Note: the PDK is modified. The flow below ran on ASAP7 with modified .lib files, in which the cells' delays, pin capacitances and power were randomly rescaled. The results are therefore not those of the original ASAP7. The other PDK files (.lef, .gds, wire RC) are unchanged.

**src/rtl/approx_mul_pkg.sv**
```systemverilog
// approx_mul_pkg - shared widths and the l=4 truncated approximate multiplier.
//
// Contents:
//   X_W      operand width (8)
//   Z_W      product width (16)
//   L_TRUNC  number of truncated low multiplicand bits (4)
//   approx_mul_l4(x, y)  approximate unsigned product. The upper nibble of x
//                        is multiplied exactly. The partial products dropped
//                        from the low nibble are replaced by a fixed set of
//                        compensation terms. The largest result is 64528, so
//                        the sum never overflows Z_W.
package approx_mul_pkg;

  localparam int X_W     = 8;
  localparam int Z_W     = 16;
  localparam int L_TRUNC = 4;

  function automatic logic [Z_W-1:0] approx_mul_l4(input logic [X_W-1:0] x,
                                                   input logic [X_W-1:0] y);
    logic [Z_W-1:0] z;
    z = (Z_W'(y) * Z_W'(x[X_W-1:L_TRUNC])) << L_TRUNC;
    // Compensation for the dropped x[3:0]*y partial products.
    z = z + (Z_W'((x[0] & y[7]) | (x[1] & y[6])) << 8);
    z = z + (Z_W'((x[2] & y[7]) & (x[3] & y[6])) << 9);
    z = z + (Z_W'(x[3] & y[7]) << 10);
    z = z + (Z_W'(x[1] & y[7]) << 8);
    z = z + (Z_W'((x[2] & y[7]) | (x[3] & y[6])) << 9);
    z = z + (Z_W'((x[2] & y[6]) | (x[3] & y[4])) << 8);
    z = z + (Z_W'((x[2] & y[5]) & (x[3] & y[5])) << 8);
    z = z + (Z_W'((x[2] & y[5]) | (x[3] & y[5])) << 8);
    return z;
  endfunction

endpackage

```
**src/rtl/approx_mul_arbiter_if.sv**
```systemverilog
// approx_mul_arbiter_if - request/response bundle between the accelerator
// lanes and the shared approximate multiplier.
//
// Signals:
//   req_valid[NUM_REQ]   per-lane request valid
//   req_ready[NUM_REQ]   per-lane accept, one-hot or zero
//   req_x / req_y        packed 8-bit operands, lane i at [8i+7:8i]
//   req_exact[NUM_REQ]   per-lane exact-product request (APPROX_MUL_EXACT_EN only)
//   rsp_valid/rsp_ready  response handshake
//   rsp_z                16-bit product
//   rsp_id               originating lane index
// Modports: master = lanes + response consumer, slave = arbiter.
// Optional feature macro: APPROX_MUL_EXACT_EN.
interface approx_mul_arbiter_if
  import approx_mul_pkg::*;
#(
  parameter int NUM_REQ = 4,
  parameter int ID_W    = $clog2(NUM_REQ)
);

  logic [NUM_REQ-1:0]     req_valid;
  logic [NUM_REQ-1:0]     req_ready;
  logic [X_W*NUM_REQ-1:0] req_x;
  logic [X_W*NUM_REQ-1:0] req_y;
`ifdef APPROX_MUL_EXACT_EN
  logic [NUM_REQ-1:0]     req_exact;
`endif
  logic                   rsp_valid;
  logic                   rsp_ready;
  logic [Z_W-1:0]         rsp_z;
  logic [ID_W-1:0]        rsp_id;

`ifdef APPROX_MUL_EXACT_EN
  modport master (output req_valid, req_x, req_y, req_exact, rsp_ready,
                  input  req_ready, rsp_valid, rsp_z, rsp_id);
  modport slave  (input  req_valid, req_x, req_y, req_exact, rsp_ready,
                  output req_ready, rsp_valid, rsp_z, rsp_id);
`else
  modport master (output req_valid, req_x, req_y, rsp_ready,
                  input  req_ready, rsp_valid, rsp_z, rsp_id);
  modport slave  (input  req_valid, req_x, req_y, rsp_ready,
                  output req_ready, rsp_valid, rsp_z, rsp_id);
`endif

endinterface

```
**src/rtl/approx_mul_core_l4.sv**
```systemverilog
// approx_mul_core_l4 - combinational 8x8 multiplier sitting between the
// operand register and the result register.
//
// Ports:
//   x, y   8-bit unsigned operands
//   exact  select exact x*y instead of the approximation (APPROX_MUL_EXACT_EN only)
//   z      16-bit product
module approx_mul_core_l4
  import approx_mul_pkg::*;
(
  input  logic [X_W-1:0] x,
  input  logic [X_W-1:0] y,
  output logic [Z_W-1:0] z
`ifdef APPROX_MUL_EXACT_EN
  ,
  input  logic           exact
`endif
);

`ifdef APPROX_MUL_EXACT_EN
  assign z = exact ? Z_W'(x) * Z_W'(y) : approx_mul_l4(x, y);
`else
  assign z = approx_mul_l4(x, y);
`endif

endmodule

```
**src/rtl/approx_mul_arbiter.sv**
```systemverilog
// approx_mul_arbiter - round-robin sharing of one approximate multiplier
// among NUM_REQ lanes, with a 2-stage pipeline (operands -> result).
//
// Ports:
//   clk        clock
//   rst_n      synchronous active-low reset
//   bus        approx_mul_arbiter_if.slave (requests in, tagged responses out)
//   txn_count  completed response handshakes, wraps at 2^CNT_W
// Optional feature macro: APPROX_MUL_EXACT_EN (per-request exact product).
module approx_mul_arbiter
  import approx_mul_pkg::*;
#(
  parameter int NUM_REQ = 4,
  parameter int ID_W    = $clog2(NUM_REQ),
  parameter int CNT_W   = 16
)(
  input  logic                 clk,
  input  logic                 rst_n,
  approx_mul_arbiter_if.slave  bus,
  output logic [CNT_W-1:0]     txn_count
);

  logic               s1_vld;
  logic [X_W-1:0]     s1_x;
  logic [X_W-1:0]     s1_y;
  logic [ID_W-1:0]    s1_id;
  logic               s2_vld;
  logic [Z_W-1:0]     rsp_z_q;
  logic [ID_W-1:0]    rsp_id_q;
  logic [ID_W-1:0]    rr_ptr;

  logic               adv2;
  logic               accept;
  logic               grant_vld;
  logic [ID_W-1:0]    grant_id;
  logic               req_hs;
  logic [NUM_REQ-1:0] req_ready_c;
  logic [Z_W-1:0]     core_z;

  // Stage 1 moves forward when stage 2 is empty or is being drained; a new
  // request fits whenever stage 1 is empty or moving forward this cycle.
  assign adv2   = s1_vld && (!s2_vld || bus.rsp_ready);
  assign accept = !s1_vld || adv2;

  // Round-robin search starting at rr_ptr, wrapping at NUM_REQ (which need
  // not be a power of two).
  // NOTE: every variable assigned in always_comb gets a default first, so no
  // path leaves it unassigned and no latch is inferred.
  always_comb begin
    int idx;
    grant_vld = 1'b0;
    grant_id  = '0;
    for (int k = 0; k < NUM_REQ; k++) begin
      idx = int'(rr_ptr) + k;
      if (idx >= NUM_REQ) idx = idx - NUM_REQ;
      if (!grant_vld && bus.req_valid[idx]) begin
        grant_vld = 1'b1;
        grant_id  = ID_W'(idx);
      end
    end
  end

  // Readies are held low while reset is asserted so no lane sees a
  // handshake that the reset edge would discard.
  assign req_hs = rst_n && accept && grant_vld;

  always_comb begin
    req_ready_c = '0;
    if (req_hs) req_ready_c[grant_id] = 1'b1;
  end

  assign bus.req_ready = req_ready_c;
  assign bus.rsp_valid = s2_vld;
  assign bus.rsp_z     = rsp_z_q;
  assign bus.rsp_id    = rsp_id_q;

  // Control state.
  // NOTE: sequential state uses non-blocking assignments so every register
  // samples pre-edge values regardless of statement order.
  always_ff @(posedge clk) begin
    if (!rst_n) begin
      s1_vld    <= 1'b0;
      s2_vld    <= 1'b0;
      rsp_z_q   <= '0;
      rsp_id_q  <= '0;
      rr_ptr    <= '0;
      txn_count <= '0;
    end else begin
      if (req_hs) begin
        s1_vld <= 1'b1;
        rr_ptr <= (int'(grant_id) == NUM_REQ - 1) ? '0 : grant_id + 1'b1;
      end else if (adv2) begin
        s1_vld <= 1'b0;
      end

      if (adv2) begin
        s2_vld   <= 1'b1;
        rsp_z_q  <= core_z;
        rsp_id_q <= s1_id;
      end else if (bus.rsp_ready) begin
        s2_vld <= 1'b0;
      end

      if (s2_vld && bus.rsp_ready) txn_count <= txn_count + 1'b1;
    end
  end

  // Stage-1 payload.
  // NOTE: payload registers are not reset; s1_vld qualifies them, so a reset
  // here would only cost routing on the reset net.
  always_ff @(posedge clk) begin
    if (req_hs) begin
      s1_x  <= bus.req_x[X_W*grant_id +: X_W];
      s1_y  <= bus.req_y[X_W*grant_id +: X_W];
      s1_id <= grant_id;
    end
  end

`ifdef APPROX_MUL_EXACT_EN
  logic s1_exact;

  always_ff @(posedge clk) begin
    if (req_hs) s1_exact <= bus.req_exact[grant_id];
  end

  approx_mul_core_l4 u_core (
    .x     (s1_x),
    .y     (s1_y),
    .z     (core_z),
    .exact (s1_exact)
  );
`else
  approx_mul_core_l4 u_core (
    .x (s1_x),
    .y (s1_y),
    .z (core_z)
  );
`endif

endmodule

```
**src/flat_wrapper.sv**
```systemverilog
// flat-port wrapper written by rule: the top's interface ports become plain ports
module approx_mul_arbiter_flat import approx_mul_pkg::*;
#(
  parameter int NUM_REQ = 4,
  parameter int ID_W    = $clog2(NUM_REQ),
  parameter int CNT_W   = 16
)
  (clk, rst_n, txn_count, bus_req_valid, bus_req_x, bus_req_y, bus_rsp_ready, bus_req_ready, bus_rsp_valid, bus_rsp_z, bus_rsp_id);
  approx_mul_arbiter_if #(.NUM_REQ(NUM_REQ), .ID_W(ID_W)) bus_i ();
  input  logic clk;
  input  logic rst_n;
  output logic [CNT_W-1:0] txn_count;
  input wire logic [$bits(bus_i.req_valid)-1:0] bus_req_valid;
  input wire logic [$bits(bus_i.req_x)-1:0] bus_req_x;
  input wire logic [$bits(bus_i.req_y)-1:0] bus_req_y;
  input wire logic [$bits(bus_i.rsp_ready)-1:0] bus_rsp_ready;
  output wire logic [$bits(bus_i.req_ready)-1:0] bus_req_ready;
  output wire logic [$bits(bus_i.rsp_valid)-1:0] bus_rsp_valid;
  output wire logic [$bits(bus_i.rsp_z)-1:0] bus_rsp_z;
  output wire logic [$bits(bus_i.rsp_id)-1:0] bus_rsp_id;
  assign bus_i.req_valid = bus_req_valid;
  assign bus_i.req_x = bus_req_x;
  assign bus_i.req_y = bus_req_y;
  assign bus_i.rsp_ready = bus_rsp_ready;
  assign bus_req_ready = bus_i.req_ready;
  assign bus_rsp_valid = bus_i.rsp_valid;
  assign bus_rsp_z = bus_i.rsp_z;
  assign bus_rsp_id = bus_i.rsp_id;
  approx_mul_arbiter #(.NUM_REQ(NUM_REQ), .ID_W(ID_W), .CNT_W(CNT_W)) u_core (.clk(clk), .rst_n(rst_n), .bus(bus_i), .txn_count(txn_count));
endmodule
```
**config.mk**
```make
export PLATFORM = asap7
export DESIGN_NAME = approx_mul_arbiter_flat
export DESIGN_NICKNAME = d
export VERILOG_FILES = /design/src/rtl/approx_mul_pkg.sv /design/src/rtl/approx_mul_arbiter_if.sv /design/src/rtl/approx_mul_core_l4.sv /design/src/rtl/approx_mul_arbiter.sv /design/src/flat_wrapper.sv
export SDC_FILE = /design/constraint.sdc
export NUM_CORES = 1
export LEC_CHECK = 0
export ABC_AREA = 1
export BUFFER_PORTS_ARGS = -buffer_cell BUFx3_ASAP7_75t_R
export CAP_MARGIN = 20
export CORE_MARGIN = 1
export CORE_UTILIZATION = 48
export CORNER = TC
export CTS_CLUSTER_DIAMETER = 10
export DETAILED_ROUTE_END_ITERATION = 10
export PLACE_DENSITY = 0.75
export SYNTH_ARGS = -nofsm -noshare
export SYNTH_HDL_FRONTEND = slang
export SYNTH_SLANG_ARGS = --single-unit
export TC_NLDM_LIB_FILES = /design/modified/asap7sc7p5t_AO_RVT_TT_nldm_211120.lib /design/modified/asap7sc7p5t_INVBUF_RVT_TT_nldm_220122.lib /design/modified/asap7sc7p5t_OA_RVT_TT_nldm_211120.lib /design/modified/asap7sc7p5t_SIMPLE_RVT_TT_nldm_211120.lib /design/modified/asap7sc7p5t_SEQ_RVT_TT_nldm_220123.lib
```
**constraint.sdc**
```tcl
# times in ps, capacitances in fF
create_clock -name clk -period 490 [get_ports clk]
set_input_delay 24.5 -clock clk [delete_from_list [all_inputs] [get_ports clk]]
set_output_delay 24.5 -clock clk [all_outputs]
set_load 5 [all_outputs]
```
**asap7_excerpts/config.mk**
```make
# From asap7/config.mk (excerpt)
# A value set with ?= is a default, which the design's own settings replace.
export DONT_USE_CELLS          = *x1p*_ASAP7* *xp*_ASAP7*
export DONT_USE_CELLS          += SDF* ICG*
export PLACE_DENSITY ?= 0.60
export MIN_ROUTING_LAYER       ?= M2
export MIN_CLK_ROUTING_LAYER   ?= M4
export MAX_ROUTING_LAYER       ?= M7
```
**asap7_excerpts/tech.lef**
```lef
# From asap7/lef/asap7_tech_1x_201209.lef (excerpt)
LAYER M2
  TYPE ROUTING ;
  DIRECTION HORIZONTAL ;
  WIDTH 0.018 ;
  PITCH 0.045 0.036 ;
END M2
LAYER M3
  TYPE ROUTING ;
  DIRECTION VERTICAL ;
  PITCH 0.036 ;
  WIDTH 0.018 ;
END M3
LAYER M4
  TYPE ROUTING ;
  DIRECTION HORIZONTAL ;
  PITCH 0.048 ;
  WIDTH 0.024 ;
END M4
LAYER M5
  TYPE ROUTING ;
  DIRECTION VERTICAL ;
  PITCH 0.048 ;
  WIDTH 0.024 ;
END M5
LAYER M6
  TYPE ROUTING ;
  DIRECTION HORIZONTAL ;
  PITCH 0.064 ;
  WIDTH 0.032 ;
END M6
LAYER M7
  TYPE ROUTING ;
  DIRECTION VERTICAL ;
  PITCH 0.064 ;
  WIDTH 0.032 ;
  TYPE ROUTING ;
  DIRECTION VERTICAL ;
END M7
# From asap7/lef/asap7sc7p5t_28_R_1x_220121a.lef (excerpt)
SITE asap7sc7p5t
  CLASS CORE ;
  SIZE 0.054 BY 0.270 ;
END asap7sc7p5t
```
**asap7_excerpts/setRC.tcl**
```tcl
# From asap7/setRC.tcl (excerpt)
# Resistance in kohm and capacitance in fF, per um of wire. Final timing uses extracted values instead.
set_layer_rc -layer M2 -resistance 4.62311E-02 -capacitance 1.84542E-01
set_layer_rc -layer M3 -resistance 3.63251E-02 -capacitance 1.53955E-01
set_layer_rc -layer M4 -resistance 2.03083E-02 -capacitance 1.89434E-01
set_layer_rc -layer M5 -resistance 1.93005E-02 -capacitance 1.71593E-01
set_layer_rc -layer M6 -resistance 1.18619E-02 -capacitance 1.76146E-01
set_layer_rc -layer M7 -resistance 1.25311E-02 -capacitance 1.47030E-01
set_wire_rc -signal -resistance 3.23151E-02 -capacitance 1.73323E-01
set_wire_rc -clock -resistance 5.13971E-02 -capacitance 1.44549E-01
```
**asap7_excerpts/modified/cells.lib**
```liberty
/* modified .lib: these are not the original PDK's values */
/* An excerpt, not the whole library; the values are the modified ones that the flow read. Cells:
   for some kinds of gate, the type with the most instances after synthesis of the first run. It
   also covers part of the worst setup path after synthesis of the first run. Some of that path's
   arcs have their delay table, with only the index points near the path's slews and loads. Of an
   arc's conditions, only those that set its delay on the path are kept. Further tables are
   examples, with their first few index points only. Units and nominal conditions, the same in each
   file, are given once. Everything else is left out. */
/* /design/modified/asap7sc7p5t_AO_RVT_TT_nldm_211120.lib (modified) */
library (asap7sc7p5t_AO_RVT_TT_nldm_211120) {
  delay_model : table_lookup;
  capacitive_load_unit (1,ff);
  leakage_power_unit : "1pW";
  time_unit : "1ps";
  voltage_unit : "1V";
  nom_voltage : 0.7;
  lu_table_template (delay_template_7x7_x1) {
    variable_1 : input_net_transition;
    variable_2 : total_output_net_capacitance;
  }
  cell (AO21x1_ASAP7_75t_R) {
    area : 0.08748;
    leakage_power () {
      value : 131.04;
    }
    pin (Y) {
      direction : output;
      function : "(A1 * A2) + (B)";
      timing () {
        related_pin : "A2";
        timing_sense : positive_unate;
        timing_type : combinational;
        cell_rise (delay_template_7x7_x1) {
          index_1 ("20, 40, 80, 160");
          index_2 ("2.88, 5.76, 11.52");
          values ( \
            "25.9575, 35.7339, 55.1", \
            "29.5717, 39.4145, 58.7928", \
            "34.2881, 44.192, 63.7776", \
            "40.6088, 50.439, 69.8741" \
          );
        }
      }
    }
    pin (A1) {
      direction : input;
      capacitance : 0.528224;
      rise_capacitance : 0.528224;
      fall_capacitance : 0.520105;
    }
    pin (A2) {
      direction : input;
      capacitance : 0.541519;
      rise_capacitance : 0.541519;
      fall_capacitance : 0.541129;
    }
    pin (B) {
      direction : input;
      capacitance : 0.5422;
      rise_capacitance : 0.536284;
      fall_capacitance : 0.5422;
    }
  }
}
/* /design/modified/asap7sc7p5t_INVBUF_RVT_TT_nldm_220122.lib (modified) */
library (asap7sc7p5t_INVBUF_RVT_TT_nldm_211120) {
  lu_table_template (delay_template_7x7_x1) {
    variable_1 : input_net_transition;
    variable_2 : total_output_net_capacitance;
  }
  power_lut_template (power_template_7x7_x1) {
    variable_1 : input_transition_time;
    variable_2 : total_output_net_capacitance;
  }
  cell (BUFx2_ASAP7_75t_R) {
    area : 0.0729;
    leakage_power () {
      value : 192.361;
    }
    pin (Y) {
      direction : output;
      function : "A";
    }
    pin (A) {
      direction : input;
      capacitance : 0.55565;
      rise_capacitance : 0.55565;
      fall_capacitance : 0.555599;
    }
  }
  cell (BUFx4f_ASAP7_75t_R) {
    area : 0.11664;
    pin (Y) {
      direction : output;
      function : "A";
      timing () {
        related_pin : "A";
        timing_sense : positive_unate;
        timing_type : combinational;
        cell_rise (delay_template_7x7_x1) {
          index_1 ("10, 20");
          index_2 ("5.76, 11.52");
          values ( \
            "21.252, 27.2402", \
            "24.4851, 30.4375" \
          );
        }
      }
    }
    pin (A) {
      direction : input;
      capacitance : 1.04436;
      rise_capacitance : 1.04436;
      fall_capacitance : 1.0439;
    }
  }
  cell (INVx1_ASAP7_75t_R) {
    area : 0.04374;
    leakage_power () {
      value : 54.2283;
    }
    pin (Y) {
      direction : output;
      function : "!A";
      timing () {
        related_pin : "A";
        timing_sense : negative_unate;
        timing_type : combinational;
        cell_rise (delay_template_7x7_x1) {
          index_1 ("10, 20, 40");
          index_2 ("0.72, 1.44");
          values ( \
            "5.56759, 7.43418", \
            "7.41965, 9.7719", \
            "10.0415, 13.2471" \
          );
        }
      }
      internal_power () {
        related_pin : "A";
        rise_power (power_template_7x7_x1) {
          index_1 ("5, 10");
          index_2 ("0.72, 1.44");
          values ( \
            "0.159265, 0.163432", \
            "0.15227, 0.156202" \
          );
        }
      }
    }
    pin (A) {
      direction : input;
      capacitance : 0.551736;
      rise_capacitance : 0.551736;
      fall_capacitance : 0.551486;
    }
  }
}
/* /design/modified/asap7sc7p5t_OA_RVT_TT_nldm_211120.lib (modified) */
library (asap7sc7p5t_OA_RVT_TT_nldm_211120) {
  lu_table_template (delay_template_7x7_x1) {
    variable_1 : input_net_transition;
    variable_2 : total_output_net_capacitance;
  }
  cell (OA21x2_ASAP7_75t_R) {
    area : 0.10206;
    leakage_power () {
      value : 195.604;
    }
    pin (Y) {
      direction : output;
      function : "(A1 * B) + (A2 * B)";
      timing () {
        related_pin : "A1";
        timing_sense : positive_unate;
        timing_type : combinational;
        cell_rise (delay_template_7x7_x1) {
          index_1 ("10, 20");
          index_2 ("1.44, 2.88, 5.76");
          values ( \
            "20.7475, 24.1287, 29.9942", \
            "23.7846, 27.1145, 32.9903" \
          );
        }
      }
    }
    pin (A1) {
      direction : input;
      capacitance : 0.54359;
      rise_capacitance : 0.536202;
      fall_capacitance : 0.54359;
    }
    pin (A2) {
      direction : input;
      capacitance : 0.573193;
      rise_capacitance : 0.572246;
      fall_capacitance : 0.573193;
    }
    pin (B) {
      direction : input;
      capacitance : 0.561201;
      rise_capacitance : 0.561201;
      fall_capacitance : 0.553809;
    }
  }
}
/* /design/modified/asap7sc7p5t_SIMPLE_RVT_TT_nldm_211120.lib (modified) */
library (asap7sc7p5t_SIMPLE_RVT_TT_nldm_211120) {
  lu_table_template (delay_template_7x7_x1) {
    variable_1 : input_net_transition;
    variable_2 : total_output_net_capacitance;
  }
  power_lut_template (power_template_7x7_x1) {
    variable_1 : input_transition_time;
    variable_2 : total_output_net_capacitance;
  }
  cell (AND3x1_ASAP7_75t_R) {
    area : 0.08748;
    leakage_power () {
      value : 149.125;
    }
    pin (Y) {
      direction : output;
      function : "(A * B * C)";
      timing () {
        related_pin : "A";
        timing_sense : positive_unate;
        timing_type : combinational;
        cell_rise (delay_template_7x7_x1) {
          index_1 ("20, 40");
          index_2 ("0.72, 1.44, 2.88");
          values ( \
            "21.8947, 25.0191, 30.4433", \
            "25.9879, 29.2062, 34.6991" \
          );
        }
      }
    }
    pin (A) {
      direction : input;
      capacitance : 0.631038;
      rise_capacitance : 0.630339;
      fall_capacitance : 0.631038;
    }
    pin (B) {
      direction : input;
      capacitance : 0.591726;
      rise_capacitance : 0.591726;
      fall_capacitance : 0.578978;
    }
    pin (C) {
      direction : input;
      capacitance : 0.59095;
      rise_capacitance : 0.59095;
      fall_capacitance : 0.577026;
    }
  }
  cell (FAx1_ASAP7_75t_R) {
    area : 0.20412;
    leakage_power () {
      value : 358.599;
    }
    pin (CON) {
      direction : output;
      function : "(!A * !B) + (!A * !CI) + (!B * !CI)";
    }
    pin (SN) {
      direction : output;
      function : "(A * B * !CI) + (A * !B * CI) + (!A * B * CI) + (!A * !B * !CI)";
      timing () {
        related_pin : "CON";
        timing_sense : negative_unate;
        timing_type : combinational_fall;
        when : "(A * B * !CI)";
        cell_fall (delay_template_7x7_x1) {
          index_1 ("20, 40");
          index_2 ("0.72, 1.44");
          values ( \
            "13.7332, 17.2518", \
            "17.9209, 22.7111" \
          );
        }
      }
    }
    pin (A) {
      direction : input;
      capacitance : 1.60772;
      rise_capacitance : 1.6045;
      fall_capacitance : 1.60772;
    }
    pin (B) {
      direction : input;
      capacitance : 1.7571;
      rise_capacitance : 1.75636;
      fall_capacitance : 1.7571;
    }
    pin (CI) {
      direction : input;
      capacitance : 1.31512;
      rise_capacitance : 1.31322;
      fall_capacitance : 1.31512;
    }
  }
  cell (NAND2x1_ASAP7_75t_R) {
    area : 0.08748;
    leakage_power () {
      value : 90.3231;
    }
    pin (Y) {
      direction : output;
      function : "(!A) + (!B)";
      timing () {
        related_pin : "A";
        timing_sense : negative_unate;
        timing_type : combinational;
        cell_rise (delay_template_7x7_x1) {
          index_1 ("5, 10, 20");
          index_2 ("0.72, 1.44");
          values ( \
            "8.40545, 10.8065", \
            "9.79493, 12.2747", \
            "12.7581, 15.1911" \
          );
        }
      }
    }
    pin (A) {
      direction : input;
      capacitance : 1.00999;
      rise_capacitance : 1.00999;
      fall_capacitance : 0.97305;
    }
    pin (B) {
      direction : input;
      capacitance : 1.01014;
      rise_capacitance : 1.00862;
      fall_capacitance : 1.01014;
    }
  }
  cell (NOR2x1_ASAP7_75t_R) {
    area : 0.08748;
    leakage_power () {
      value : 121.453;
    }
    pin (Y) {
      direction : output;
      function : "(!A * !B)";
      timing () {
        related_pin : "B";
        timing_sense : negative_unate;
        timing_type : combinational;
        cell_fall (delay_template_7x7_x1) {
          index_1 ("10, 20, 40");
          index_2 ("1.44, 2.88, 5.76");
          values ( \
            "7.96377, 11.3469, 17.7873", \
            "10.2355, 13.7082, 20.2163", \
            "13.5063, 18.081, 25.1117" \
          );
        }
      }
      internal_power () {
        related_pin : "B";
        rise_power (power_template_7x7_x1) {
          index_1 ("5, 10, 20");
          index_2 ("0.72, 1.44");
          values ( \
            "0.294224, 0.299991", \
            "0.284896, 0.293769", \
            "0.278492, 0.28322" \
          );
        }
      }
    }
    pin (A) {
      direction : input;
      capacitance : 0.981333;
      rise_capacitance : 0.944468;
      fall_capacitance : 0.981333;
    }
    pin (B) {
      direction : input;
      capacitance : 0.996836;
      rise_capacitance : 0.996836;
      fall_capacitance : 0.994416;
    }
  }
  cell (OR3x1_ASAP7_75t_R) {
    area : 0.08748;
    leakage_power () {
      value : 113.604;
    }
    pin (Y) {
      direction : output;
      function : "(A) + (B) + (C)";
      timing () {
        related_pin : "A";
        timing_sense : positive_unate;
        timing_type : combinational;
        cell_rise (delay_template_7x7_x1) {
          index_1 ("5, 10, 20");
          index_2 ("0.72, 1.44, 2.88");
          values ( \
            "11.8412, 14.5648, 19.7408", \
            "13.3326, 16.0511, 21.2352", \
            "15.8913, 18.6164, 23.8063" \
          );
        }
      }
    }
    pin (A) {
      direction : input;
      capacitance : 0.550103;
      rise_capacitance : 0.550103;
      fall_capacitance : 0.548153;
    }
    pin (B) {
      direction : input;
      capacitance : 0.514348;
      rise_capacitance : 0.503821;
      fall_capacitance : 0.514348;
    }
    pin (C) {
      direction : input;
      capacitance : 0.514614;
      rise_capacitance : 0.503105;
      fall_capacitance : 0.514614;
    }
  }
  cell (TIELOx1_ASAP7_75t_R) {
    area : 0.04374;
    leakage_power () {
      value : 1.9536;
    }
    pin (L) {
      direction : output;
      function : "0";
    }
  }
  cell (XOR2x2_ASAP7_75t_R) {
    area : 0.16038;
    leakage_power () {
      value : 227.33;
    }
    pin (Y) {
      direction : output;
      function : "(A * !B) + (!A * B)";
      timing () {
        related_pin : "A";
        timing_sense : positive_unate;
        timing_type : combinational;
        when : "!B";
        cell_rise (delay_template_7x7_x1) {
          index_1 ("5, 10, 20");
          index_2 ("1.44, 2.88, 5.76");
          values ( \
            "23.2933, 27.2437, 34.0141", \
            "24.5131, 28.4608, 35.2311", \
            "26.7749, 30.7042, 37.4509" \
          );
        }
      }
    }
    pin (A) {
      direction : input;
      capacitance : 0.690628;
      rise_capacitance : 0.62936;
      fall_capacitance : 0.690628;
    }
    pin (B) {
      direction : input;
      capacitance : 0.729023;
      rise_capacitance : 0.729023;
      fall_capacitance : 0.723253;
    }
  }
}
/* /design/modified/asap7sc7p5t_SEQ_RVT_TT_nldm_220123.lib (modified) */
library (asap7sc7p5t_SEQ_RVT_TT_nldm_220123) {
  lu_table_template (delay_template_7x7) {
    variable_1 : input_net_transition;
    variable_2 : total_output_net_capacitance;
  }
  power_lut_template (passive_power_template_7x1) {
    variable_1 : input_transition_time;
  }
  cell (DFFHQNx1_ASAP7_75t_R) {
    area : 0.2916;
    leakage_power () {
      value : 241.224;
    }
    pin (QN) {
      direction : output;
      function : "IQN";
      timing () {
        related_pin : "CLK";
        timing_sense : non_unate;
        timing_type : rising_edge;
        cell_rise (delay_template_7x7) {
          index_1 ("5, 10, 20");
          index_2 ("0.72, 1.44, 2.88");
          values ( \
            "33.2888, 36.7485, 42.3834", \
            "34.514, 37.9777, 43.6137", \
            "36.8274, 40.2921, 45.9275" \
          );
        }
      }
    }
    pin (CLK) {
      direction : input;
      capacitance : 0.356052;
      rise_capacitance : 0.35585;
      fall_capacitance : 0.356052;
      internal_power () {
        when : "(!D * !QN)";
        fall_power (passive_power_template_7x1) {
          index_1 ("5, 10, 20");
          values ( \
            "0.413163, 0.410692, 0.406444" \
          );
        }
      }
    }
    pin (D) {
      direction : input;
      capacitance : 0.419117;
      rise_capacitance : 0.419117;
      fall_capacitance : 0.41678;
    }
    ff (IQN,IQNN) {
      clocked_on : "CLK";
      next_state : "!D";
    }
  }
}
```
Results with the modified .lib:
### Use of the excerpt's cells after synthesis of the first run

Cells by type:

| library cell | number | area of all instances (sq um) |
|---|---|---|
| INVx1 | 108 | 4.724 |
| NOR2x1 | 102 | 8.923 |
| DFFHQNx1 | 52 | 15.163 |
| NAND2x1 | 32 | 2.799 |
| AO21x1 | 31 | 2.712 |
| OA21x2 | 30 | 3.062 |
| AND3x1 | 26 | 2.274 |
| FAx1 | 15 | 3.062 |
| BUFx2 | 14 | 1.021 |
| OR3x1 | 12 | 1.050 |
| XOR2x2 | 8 | 1.283 |
| BUFx4f | 2 | 0.233 |
| TIELOx1 | 1 | 0.044 |
| types not in the excerpt (25) | 151 | 19.596 |
| all cells | 584 | 65.945 |

### Worst setup path after synthesis of the first run, arc by arc

Ideal clock, no wire load.

| launch | value |
|---|---|
| path kind | register -> register |
| clock arrival at the launching flip-flop | 0.0 ps |

Arcs:

| library cell | timing arc | edges | input slew (ps) | load (fF) | arc delay (ps) |
|---|---|---|---|---|---|
| DFFHQNx1 | CLK -> QN | rise -> rise | 0.0 | 1.04 | 33.6 |
| BUFx4f | A -> Y | rise -> rise | 14.9 | 9.42 | 26.6 |
| NOR2x1 | A -> Y | rise -> fall | 24.4 | 1.76 | 13.0 |
| FAx1 | B -> CON | fall -> rise | 14.8 | 0.55 | 21.7 |
| FAx1 | CON -> SN | rise -> fall | 31.4 | 0.55 | 15.1 |
| INVx1 | A -> Y | fall -> rise | 23.0 | 1.31 | 9.9 |
| FAx1 | CI -> SN | rise -> fall | 11.3 | 3.29 | 85.4 |
| FAx1 | B -> CON | fall -> rise | 68.7 | 1.27 | 42.9 |
| AO21x1 | A2 -> Y | rise -> rise | 52.6 | 3.09 | 31.8 |
| AND3x1 | A -> Y | rise -> rise | 26.9 | 1.83 | 27.9 |
| OA21x2 | A1 -> Y | rise -> rise | 18.8 | 2.60 | 26.1 |
| FAx1 | A -> SN | rise -> fall | 15.8 | 3.01 | 82.5 |
| NOR3x1 | B -> Y | fall -> rise | 66.7 | 2.95 | 23.3 |
| NOR2x1 | B -> Y | rise -> fall | 28.7 | 2.21 | 13.8 |
| NOR2x1 | A -> Y | fall -> rise | 15.1 | 1.83 | 11.6 |
| NOR3x1 | A -> Y | rise -> fall | 14.3 | 1.91 | 10.9 |
| OAI21x1 | A2 -> Y | fall -> rise | 16.3 | 1.91 | 16.6 |
| AOI21x1 | A2 -> Y | rise -> fall | 22.9 | 0.91 | 10.3 |
| AOI21x1 | A2 -> Y | fall -> rise | 13.7 | 0.42 | 9.6 |

| at the end point | value |
|---|---|
| arrival time | 512.6 ps |
| required time | 475.8 ps |
| slack | -36.8 ps |

Results with the modified .lib:
==> results by group, run 1 <==
Yosys
  – Synthesized area per cell: 0.1129 µm²
  – Sequential area share after synthesis: 0.2299
  – Yosys synthesis warning count: 1
  – #FFs+latches synth: 52
  – Syn Std Cell Area: 65.95 µm²
  – Top cells by area, synth: DFFHQNx1 23%, NOR2x1 14%, INVx1 7.2%
  – Synth top area share: 0.2299
  – Leading area contributor after synthesis: DFFHQNx1
  – Synth unique cells: 38
  – Post-synthesis cell count: 584

Job
  – MaxCap Viol Count: 0

Die
  – Die H: 13.72 µm
  – Core area: 135.4 µm²
  – Total die area: 188.3 µm²
  – Io pins: 110
  – Initial Util: 0.4870
  – Die width: 13.72 µm
  – Row count: 43

Routing
  – 1st-pass router iterations: 2
  – Vias per cell: 6.097
  – Detail Route Antenna Nets: 0
  – Vias: 5048
  – Routed len/inst: 1.645 µm
  – DRT iter0 DRCs: 70
  – Routed WL: 1362 µm
  – DRC Markers: 0

Placement
  – Final GP Congestion: 0.5559
  – IO Port Bufs: 105
  – DP Wirelength: 1153 µm

STA
  – RSZ-0062 raised after global routing: true
  – Setup ws final: -7.272 ps
  – Final Hold Vio Count: 0
  – Max Slew Vio Count: 0
  – Relative slew slack: 0.7031
  – Skew final: 3.587 ps
  – Final period util: 1.015
  – Final min period: 497.3 ps
  – Hold WS: 1.545 ps
  – F_max: 2011 MHz
  – Count of final setup violators: 2
  – Slew @ Worst Pin: 95.00 ps

Worst setup path
  – Crit path DAT: 546 ps
  – Reg2Reg Launch Point: u_core.s1_x[6]
  – Reg-to-reg slack, setup: -7 ps
  – Reg2Reg Depth: 21
  – Crit path max-delay family: adder cells
  – Slowest stage cell on the critical path: DFFHQNx1
  – WP buf/inv: 6
  – Crit path capture type: flop
  – Startpoint Class: flop
  – Crit path top cell by count: FAx1
  – CP max stage delay: 49 ps
  – Setup CP Type: reg -> reg
  – Critical Path Start: u_core.s1_x[6]
  – RR Endpoint: u_core.bus.rsp_z[14]
  – Worst path required time: 539 ps
  – Worst path depth: 21
  – CP Cell Sequence: BUFx6f -> NOR2x2 -> FAx1 -> INVx1 -> FAx1 -> BUFx3 -> FAx1 -> BUFx3 -> AO21x2 -> AND3x4 -> OA21x2 -> FAx1 -> BUFx3 -> INVx2 -> AOI21x1 -> NOR2x1 -> NOR2x1 -> NOR3x1 -> OAI21x1 -> AOI21x1 -> AOI21x1
  – CP Max Fanout: 3
  – Critical Path End: u_core.bus.rsp_z[14]

CTS
  – H-tree level count: 2
  – CTS tree: built
  – Clock transition at path regs: 26 ps
  – CTS Buffer Depth: 2
  – CTS Root Cell: BUFx4
  – CTS buffer count: 5
  – Clock latency on the worst-skew pair: 58 ps
  – Sink Count: 52

Final layout
  – Final net count: 827
  – Layout fillers: 701
  – Ant. Diodes: 0
  – Most common cell after layout, fill and taps aside: BUFx3
  – Area Growth Syn to Fin: 24.72%
  – Commonest cells after routing, fill and taps aside: 139 x BUFx3, 107 x INVx1, 100 x NOR2x1
  – Share of cells above drive strength 1: 0.3679

Outcome
  – Failing checks: setup timing
  – Status: finished with violations

GRT
  – Gr ovfl total: 0
  – Vias in the first global route: 5041
  – First-pass GRT wire length: 2294 µm
  – Gr usage total: 0.09055
  – Largest net degree at the start of global routing: 27

Min path
  – Hold WC Path Type: in -> reg
synthesized netlist by cell type:
library cell / instances
AO22x1: 1
BUFx2: 14
NOR3x1: 22
BUFx12f: 1
AND3x2: 1
INVx1: 108
DFFHQNx1: 52
NAND3x2: 1
TIELOx1: 1
INVx5: 1
AND3x1: 26
INVx3: 1
NAND3x1: 9
OAI21x1: 16
OR3x1: 12
NOR3x2: 1
AND2x2: 19
BUFx3: 3
OA22x2: 5
BUFx6f: 3
AO21x1: 31
OA21x2: 30
FAx1: 15
XOR2x1: 1
AOI211x1: 1
AOI21x1: 27
XOR2x2: 8
OR3x2: 1
NOR2x2: 8
BUFx4f: 2
NAND2x1: 32
XNOR2x2: 4
INVx4: 1
NOR2x1: 102
AOI22x1: 15
OA211x2: 2
OAI22x1: 1
INVx2: 6
metrics by stage:
stage                     cell area [µm²]    util  setup TNS, ps  std cells  setup WS (ps)
after floorplan                     66.18       -         -65.26        587         -21.26
after global placement              77.99  0.5759         -61.09        782         -31.86
after detailed placement            77.99  0.5759         -136.4        782         -49.04
after CTS                           81.88  0.6047         -6.649        827         -6.649
after global routing                82.25  0.6073         -99.96        828         -32.33
final                               82.25  0.6073         -7.761        828         -7.272
layer usage:
metal | routed length [µm] | global-route usage | vias up
M2 | 493 | 0.1889 | 2641
M5 | 33 | 0.01608 | 0
M4 | 129 | 0.03330 | 49
M7 | 0 | 0 | -
M6 | 0 | 0 | 0
M3 | 705 | 0.1978 | 244
M1 | - | - | 2114
layout make-up:
cell class	count	area [µm²]	area share
Clock inverter	3	0.2187	0.002659
Sequential cell	52	15.16	0.1844
Tie cell	4	0.1750	0.002127
Inverter	117	5.365	0.06524
Multi-Input combinational cell	391	43.62	0.5304
Clock buffer	5	0.5103	0.006205
Tap cell	86	2.508	0.03049
Timing Repair Buffer	170	14.68	0.1785
worst min path at each step:
| stage | end | cells past startpoint | from |
|---|---|---|---|
| 3_5_place_dp | u_core.bus.rsp_id[1] | 1 | u_core.bus.rsp_id[1] |
| 4_1_cts | u_core.s1_y[0] | 4 | bus_req_y[8] |
| 3_3_place_gp | u_core.bus.rsp_id[1] | 1 | u_core.bus.rsp_id[1] |
| 5_1_grt | u_core.s1_y[0] | 4 | bus_req_y[8] |
| 2_1_floorplan | u_core.s1_x[2] | 2 | bus_req_x[2] |
| 6_report | u_core.s1_x[2] | 4 | bus_req_x[10] |
kinds of logic (layout without fill, tap and decap cells):
kind of cell	after synthesis	count (layout)	share of synthesized area
fa+ha+maj	15	15	0.04643
xor+xnor	13	13	0.03184
buf+inv	140	295	0.1145
compound gates	129	129	0.2182
simple gates	234	234	0.3584
flops	52	52	0.2299
other cells	1	4	0.0006633
registers in the layout (all words and copies together) (netlist names):
signal and flops:
u_core.s1_x 8, u_core.bus.rsp_id 2, u_core.bus.rsp_z 12, u_core.s1_y 8, u_core.s1_vld 1, u_core.txn_count 16
u_core.bus.rsp_valid 1, u_core.s1_id 2, u_core.rr_ptr 2
worst reg2reg max path: stages (launching register included):
cell	delay, ps
DFFHQNx1	49
BUFx6f	24
NOR2x2	9
FAx1	38
INVx1	11
FAx1	49
BUFx3	26
FAx1	28
BUFx3	25
AO21x2	19
AND3x4	23
OA21x2	24
FAx1	40
BUFx3	31
INVx2	6
AOI21x1	10
NOR2x1	13
NOR2x1	12
NOR3x1	14
OAI21x1	18
AOI21x1	11
AOI21x1	11
repair_timing:
item / 4_1_cts / 5_1_grt
setup buffers: 10 / 2
gates resized for setup: 6 / 5
cloned: 0 / 0
pin swaps: 17 / 13
hold endpoints to repair: 12 / 0
endpoints found under the setup margin: 5 / 5
hold buffers: 27 / 0
Power of run 1 is not shown: default switching activity piles up to over one toggle a cycle in this logic, so the estimate is an artifact.
==> run 2, diff against run 1 <==
--- a/config.mk
+++ b/config.mk
@@ -13,8 +13,10 @@
 export CORNER = TC
 export CTS_CLUSTER_DIAMETER = 10
 export DETAILED_ROUTE_END_ITERATION = 10
-export PLACE_DENSITY = 0.75
+export PLACE_DENSITY = 0.73
+export RECOVER_POWER = 100
 export SYNTH_ARGS = -nofsm -noshare
 export SYNTH_HDL_FRONTEND = slang
 export SYNTH_SLANG_ARGS = --single-unit
 export TC_NLDM_LIB_FILES = /design/modified/asap7sc7p5t_AO_RVT_TT_nldm_211120.lib /design/modified/asap7sc7p5t_INVBUF_RVT_TT_nldm_220122.lib /design/modified/asap7sc7p5t_OA_RVT_TT_nldm_211120.lib /design/modified/asap7sc7p5t_SIMPLE_RVT_TT_nldm_211120.lib /design/modified/asap7sc7p5t_SEQ_RVT_TT_nldm_220123.lib
+export TNS_END_PERCENT = 20
==> constraint.sdc (replaced) <==
# times in ps, capacitances in fF
create_clock -name clk -period 570 [get_ports clk]
set_input_delay 28.5 -clock clk [delete_from_list [all_inputs] [get_ports clk]]
set_output_delay 28.5 -clock clk [all_outputs]
set_load 5 [all_outputs]
Results with the modified .lib:
==> run 2 against run 1 <==
The flow now finishes without violations; global-route usage shrank 0.79 points; sequential cell count stayed put; via count down 4.3%; cell count shrank 4.3%; critical path type unchanged; largest cell class unchanged; highest routed layer unchanged.
==> results by group, run 2 (same netlist as run 1, synthesis figures left out) <==
Outcome
  – Status: complete, no violations

CTS
  – CTS tree: built
  – CTS Root Cell: BUFx4
  – CTS Buffer Depth: 2
  – H-tree level count: 2
  – Sink Count: 52
  – Clock latency on the worst-skew pair: 59 ps
  – CTS buffer count: 5
  – Clock transition at path regs: 25 ps
  – Cts repair resizes: 0

Worst setup path
  – Crit path DAT: 576 ps
  – Reg-to-reg slack, setup: 44 ps
  – RR Endpoint: u_core.bus.rsp_z[14]
  – Reg2Reg Depth: 19
  – Setup CP Type: reg -> reg
  – Startpoint Class: flop
  – Reg2Reg Launch Point: u_core.s1_x[7]
  – Crit path capture type: flop
  – Worst path required time: 620 ps
  – CP Max Fanout: 8

Final layout
  – Final net count: 791
  – Layout Utilization: 0.5771
  – Layout fillers: 776
  – Top reg by flops: u_core.txn_count
  – Most common cell after layout, fill and taps aside: INVx1
  – Share of cells above drive strength 1: 0.3201
  – Commonest cells after routing, fill and taps aside: 110 x INVx1, 104 x NOR2x1, 72 x BUFx3
  – Largest register FFs: 16
  – Area Growth Syn to Fin: 18.51%
  – Ant. Diodes: 0

Power and ir drop
  – Maximum vdd drop: 0.005188 V
  – Leakage dissipation: 79.13 nW
  – Pwr dens: 15710 nW/µm²
  – Total power: 1.227 mW
  – Clock power frac: 0.064
  – Switch share: 0.5004
  – Comb pwr share: 0.807
  – Flop pwr share: 0.129
  – Switch Pwr: 0.6141 mW
  – Internal power: 0.6131 mW

Routing
  – Vias per cell: 6.102
  – Detail Route Antenna Nets: 0
  – 1st-pass router iterations: 2
  – DRT iter0 DRCs: 64
  – Routed WL: 1236 µm
  – DRC Markers: 0
  – Routed len/inst: 1.561 µm
  – Vias: 4833

STA
  – Max Slew Vio Count: 0
  – Final Hold Vio Count: 0
  – Final period util: 0.9228
  – Setup TNS: 0 ps
  – Slew @ Worst Pin: 106.0 ps
  – Count of final setup violators: 0
  – Final min period: 526.0 ps
  – Skew final: 3.603 ps
  – Relative slew slack: 0.6688
  – F_max: 1901 MHz
  – RSZ-0062 raised after global routing: false

Die
  – Io pins: 110
  – Die width: 13.72 µm
  – Initial Util: 0.4870
  – Row count: 43
  – Die H: 13.72 µm
  – Core area: 135.4 µm²
  – Total die area: 188.3 µm²

GRT
  – First-pass GRT wire length: 2095 µm
  – Gr usage total: 0.08261
  – Vias in the first global route: 4801
  – Largest net degree at the start of global routing: 27
  – Gr ovfl total: 0

Job
  – MaxCap Viol Count: 0

Placement
  – Final GP Congestion: 0.5631
  – DP Wirelength: 1073 µm
  – IO Port Bufs: 105

Min path
  – Hold Path Origin: bus_req_y[8]
  – Hold Path End: u_core.s1_y[0]
  – Hold Path Depth: 4
  – Hold WC Path Type: in -> reg
run 2: metal layers:
layer  GRT usage  vias up  wire length [µm]  share of wire
M1             -     2042                 -              -
M2        0.1695     2510               450           0.36
M3        0.1676      238               605           0.49
M4       0.04308       43               147           0.12
M5       0.02216        0                33          0.027
M6             0        0                 0              0
M7             0        -                 0              0
run 2: worst max path at each step:
stage,slack (ps),to,depth (start not counted),from
final,44,u_core.bus.rsp_z[14],19,u_core.s1_x[7]
after global routing,20,u_core.bus.rsp_z[14],19,u_core.s1_x[7]
after CTS,22,u_core.bus.rsp_z[14],17,u_core.s1_y[1]
after detailed placement,19,u_core.bus.rsp_z[14],17,u_core.s1_y[1]
after global placement,33,u_core.bus.rsp_z[14],17,u_core.s1_y[1]
after floorplan,43,u_core.bus.rsp_z[14],17,u_core.s1_x[5]
run 2: area by class of cell:
cell class              count  area, µm²  area share
inverters                 117      5.293     0.06772
well taps                  86      2.508     0.03209
clock inverters             2     0.1895    0.002425
repair buffers            134      10.82      0.1384
tie cells                   4     0.1750    0.002239
multi-input cells         391      43.05      0.5509
flip-flops and latches     52      15.16      0.1940
clock buffers               6     0.9477     0.01213
run 2: what timing repair did:
item / 4_1_cts / 5_1_grt
hold endpoints to repair: 12 / 0
hold buffers: 24 / 0
setup endpoints to repair: 0 / 1
setup buffers: 0 / 1
run 2: stage by stage:
step	hold slack (ps)	area, µm²	setup slack (ps)	cells
after floorplan	32.66	66.08	43.17	587
after global placement	37.19	75.90	32.75	759
after detailed placement	37.28	75.90	18.73	759
after CTS	4.009	78.79	21.59	791
after global routing	2.685	78.15	20.46	792
final	5.406	78.15	44.00	792
run 2: power groups by stage:
| stage | Sequential [mW] | Combinational (mW) | Clock (mW) |
|---|---|---|---|
| final | 0.158 | 0.991 | 0.0784 |
| after global routing | 0.161 | 1.04 | 0.0821 |
| after CTS | 0.159 | 1.00 | 0.0794 |
| after detailed placement | 0.163 | 0.982 | 0 |
| after global placement | 0.162 | 0.971 | 0 |
| after floorplan | 0.140 | 0.917 | 0 |
run 2: critical path, stage by stage (launching register included):
cell	delay, ps
DFFHQNx1	42
BUFx2	37
NOR2x1	14
XOR2x2	29
XOR2x2	36
FAx1	57
AND2x2	30
NOR2x1	12
XNOR2x2	41
FAx1	53
AND2x2	29
FAx1	21
INVx1	18
NAND3x2	17
FAx1	19
INVx1	11
NOR3x1	13
OAI21x1	17
AOI21x1	10
AOI21x1	11
Power figures use the tool's default switching activity.
==> run 3, diff against run 2 <==
--- a/config.mk
+++ b/config.mk
@@ -8,12 +8,14 @@
 export ABC_AREA = 1
 export BUFFER_PORTS_ARGS = -buffer_cell BUFx3_ASAP7_75t_R
 export CAP_MARGIN = 20
+export CELL_PAD_IN_SITES_DETAIL_PLACEMENT = 1
+export CELL_PAD_IN_SITES_GLOBAL_PLACEMENT = 1
 export CORE_MARGIN = 1
-export CORE_UTILIZATION = 48
+export CORE_UTILIZATION = 43
 export CORNER = TC
 export CTS_CLUSTER_DIAMETER = 10
 export DETAILED_ROUTE_END_ITERATION = 10
-export PLACE_DENSITY = 0.73
+export PLACE_DENSITY = 0.83
 export RECOVER_POWER = 100
 export SYNTH_ARGS = -nofsm -noshare
 export SYNTH_HDL_FRONTEND = slang
Results with the modified .lib:
==> run 3 against run 2 <==
Utilization down 5.7 points; first-iteration DRC count fell by 14%; routed wire length rose by 11%; critical endpoint unchanged.
==> results by group, run 3 (same netlist as run 1, synthesis figures left out) <==
Routing
  – Routed len/inst: 1.729 µm
  – Vias: 4798
  – Vias per cell: 6.028
  – 1st-pass router iterations: 4
  – DRT iter0 DRCs: 55
  – Detail Route Antenna Nets: 0
  – DRC Markers: 0
  – Routed WL: 1376 µm

Worst setup path
  – Setup CP Type: reg -> reg
  – CP Max Fanout: 5
  – Slowest stage cell on the critical path: DFFHQNx1
  – Worst path required time: 620 ps
  – Startpoint Class: flop
  – Crit path capture type: flop
  – CP Cell Sequence: NOR2x2 -> FAx1 -> INVx1 -> FAx1 -> BUFx2 -> FAx1 -> XNOR2x2 -> FAx1 -> AND2x2 -> FAx1 -> INVx1 -> NAND3x2 -> FAx1 -> INVx1 -> NOR3x1 -> OAI21x1 -> AOI21x1 -> AOI21x1
  – Crit path DAT: 551 ps
  – CP max stage delay: 59 ps
  – Crit path top cell by count: FAx1

Final layout
  – Ant. Diodes: 0
  – Final net count: 791
  – Layout fillers: 1176
  – Most common cell after layout, fill and taps aside: INVx1
  – Top reg by flops: u_core.txn_count
  – Area Growth Syn to Fin: 18.06%
  – Largest register FFs: 16
  – Commonest cells after routing, fill and taps aside: 111 x INVx1, 104 x NOR2x1, 73 x BUFx3
  – Multi-input logic area: 43.05 µm²
  – Share of cells above drive strength 1: 0.3187
  – Sequential cell area: 15.16 µm²

Die
  – Die width: 14.38 µm
  – Row count: 45
  – Io pins: 110
  – Total die area: 206.9 µm²
  – Initial Util: 0.4408
  – Die H: 14.38 µm
  – Core area: 149.6 µm²

GRT
  – Gr usage total: 0.08427
  – Largest net degree at the start of global routing: 27
  – Gr ovfl total: 0
  – Vias in the first global route: 5039
  – First-pass GRT wire length: 2311 µm

CTS
  – Clock transition at path regs: 24 ps
  – CTS tree: built
  – CTS buffer count: 5
  – CTS Root Cell: BUFx4
  – CTS Buffer Depth: 2
  – Clock latency on the worst-skew pair: 59 ps
  – Cts repair resizes: 0
  – H-tree level count: 2
  – Sink Count: 52

Power and ir drop
  – Pwr dens: 15540 nW/µm²
  – Leakage dissipation: 78.14 nW
  – Maximum vdd drop: 0.004272 V

STA
  – RSZ-0062 raised after global routing: false
  – Skew final: 4.265 ps
  – Setup TNS: 0 ps
  – Final period util: 0.8797
  – Final min period: 501.4 ps
  – F_max: 1994 MHz
  – Max Slew Vio Count: 0
  – Setup ws final: 68.59 ps
  – Count of final setup violators: 0
  – Slew @ Worst Pin: 105.5 ps
  – Final Hold Vio Count: 0
  – Relative slew slack: 0.6702

Placement
  – DP Wirelength: 1176 µm
  – Final GP Congestion: 0.5451
  – IO Port Bufs: 105
  – Dpl ws: 16.11 ps

Min path
  – Hold WC Path Type: in -> reg

Job
  – MaxCap Viol Count: 0

Outcome
  – Status: complete, no violations
## run 3: routing by layer
metal / global-route usage / wire length (µm)
M4: 0.03448 / 115
M2: 0.1765 / 525
M7: 0 / 0
M6: 0 / 0
M5: 0.02270 / 42
M3: 0.1750 / 693
## run 3: per-stage QoR
| stage | total power [mW] | instances | cell area, µm² | hold WS (ps) | util |
|---|---|---|---|---|---|
| after global routing | 1.273 | 796 | 77.86 | 4.462 | 0.5205 |
| after global placement | 1.136 | 763 | 76.02 | 36.90 | 0.5082 |
| final | 1.210 | 796 | 77.86 | 6.425 | 0.5205 |
| after detailed placement | 1.153 | 763 | 76.02 | 38.31 | 0.5082 |
| after CTS | 1.226 | 795 | 78.48 | 5.224 | 0.5247 |
| after floorplan | 1.057 | 587 | 66.08 | 32.66 | - |
## run 3: critical path: cells and delay by family, from the launching register on
| kind | cells | cell delay (ps) |
|---|---|---|
| simple gates | 4 | 74 |
| flops | 1 | 59 |
| buf+inv | 4 | 69 |
| compound gates | 3 | 39 |
| fa+ha+maj | 6 | 203 |
| xor+xnor | 1 | 47 |
## run 3: where the power goes
part,switching (mW),internal (mW)
clock network,0.0306,0.0233
registers,0.0438,0.116
logic,0.545,0.451
total,0.619,0.591
## run 3: what timing repair did
| action | CTS | global route |
|---|---|---|
| setup endpoints to repair | 0 | 1 |
| hold buffers | 24 | 0 |
| hold endpoints to repair | 12 | 0 |
| setup buffers | 0 | 1 |
## run 3: layout make-up
cell class	count	share of cell area
inverter	117	0.06798
clock inverter	3	0.002622
sequential	52	0.1948
clock buffer	5	0.006554
timing repair buffer	134	0.1391
tap	90	0.03371
multi-input combinational	391	0.5530
tie	4	0.002247
## run 3: worst paths after layout
check	start	end	slack (ps)	depth (start not counted)
setup / recovery	u_core.s1_y[1]	u_core.bus.rsp_z[14]	69	18
hold / removal	bus_req_x[10]	u_core.s1_x[2]	6	4
setup reg to reg	u_core.s1_y[1]	u_core.bus.rsp_z[14]	69	18
hold reg to reg	u_core.bus.rsp_id[1]	u_core.bus.rsp_id[1]	38	1
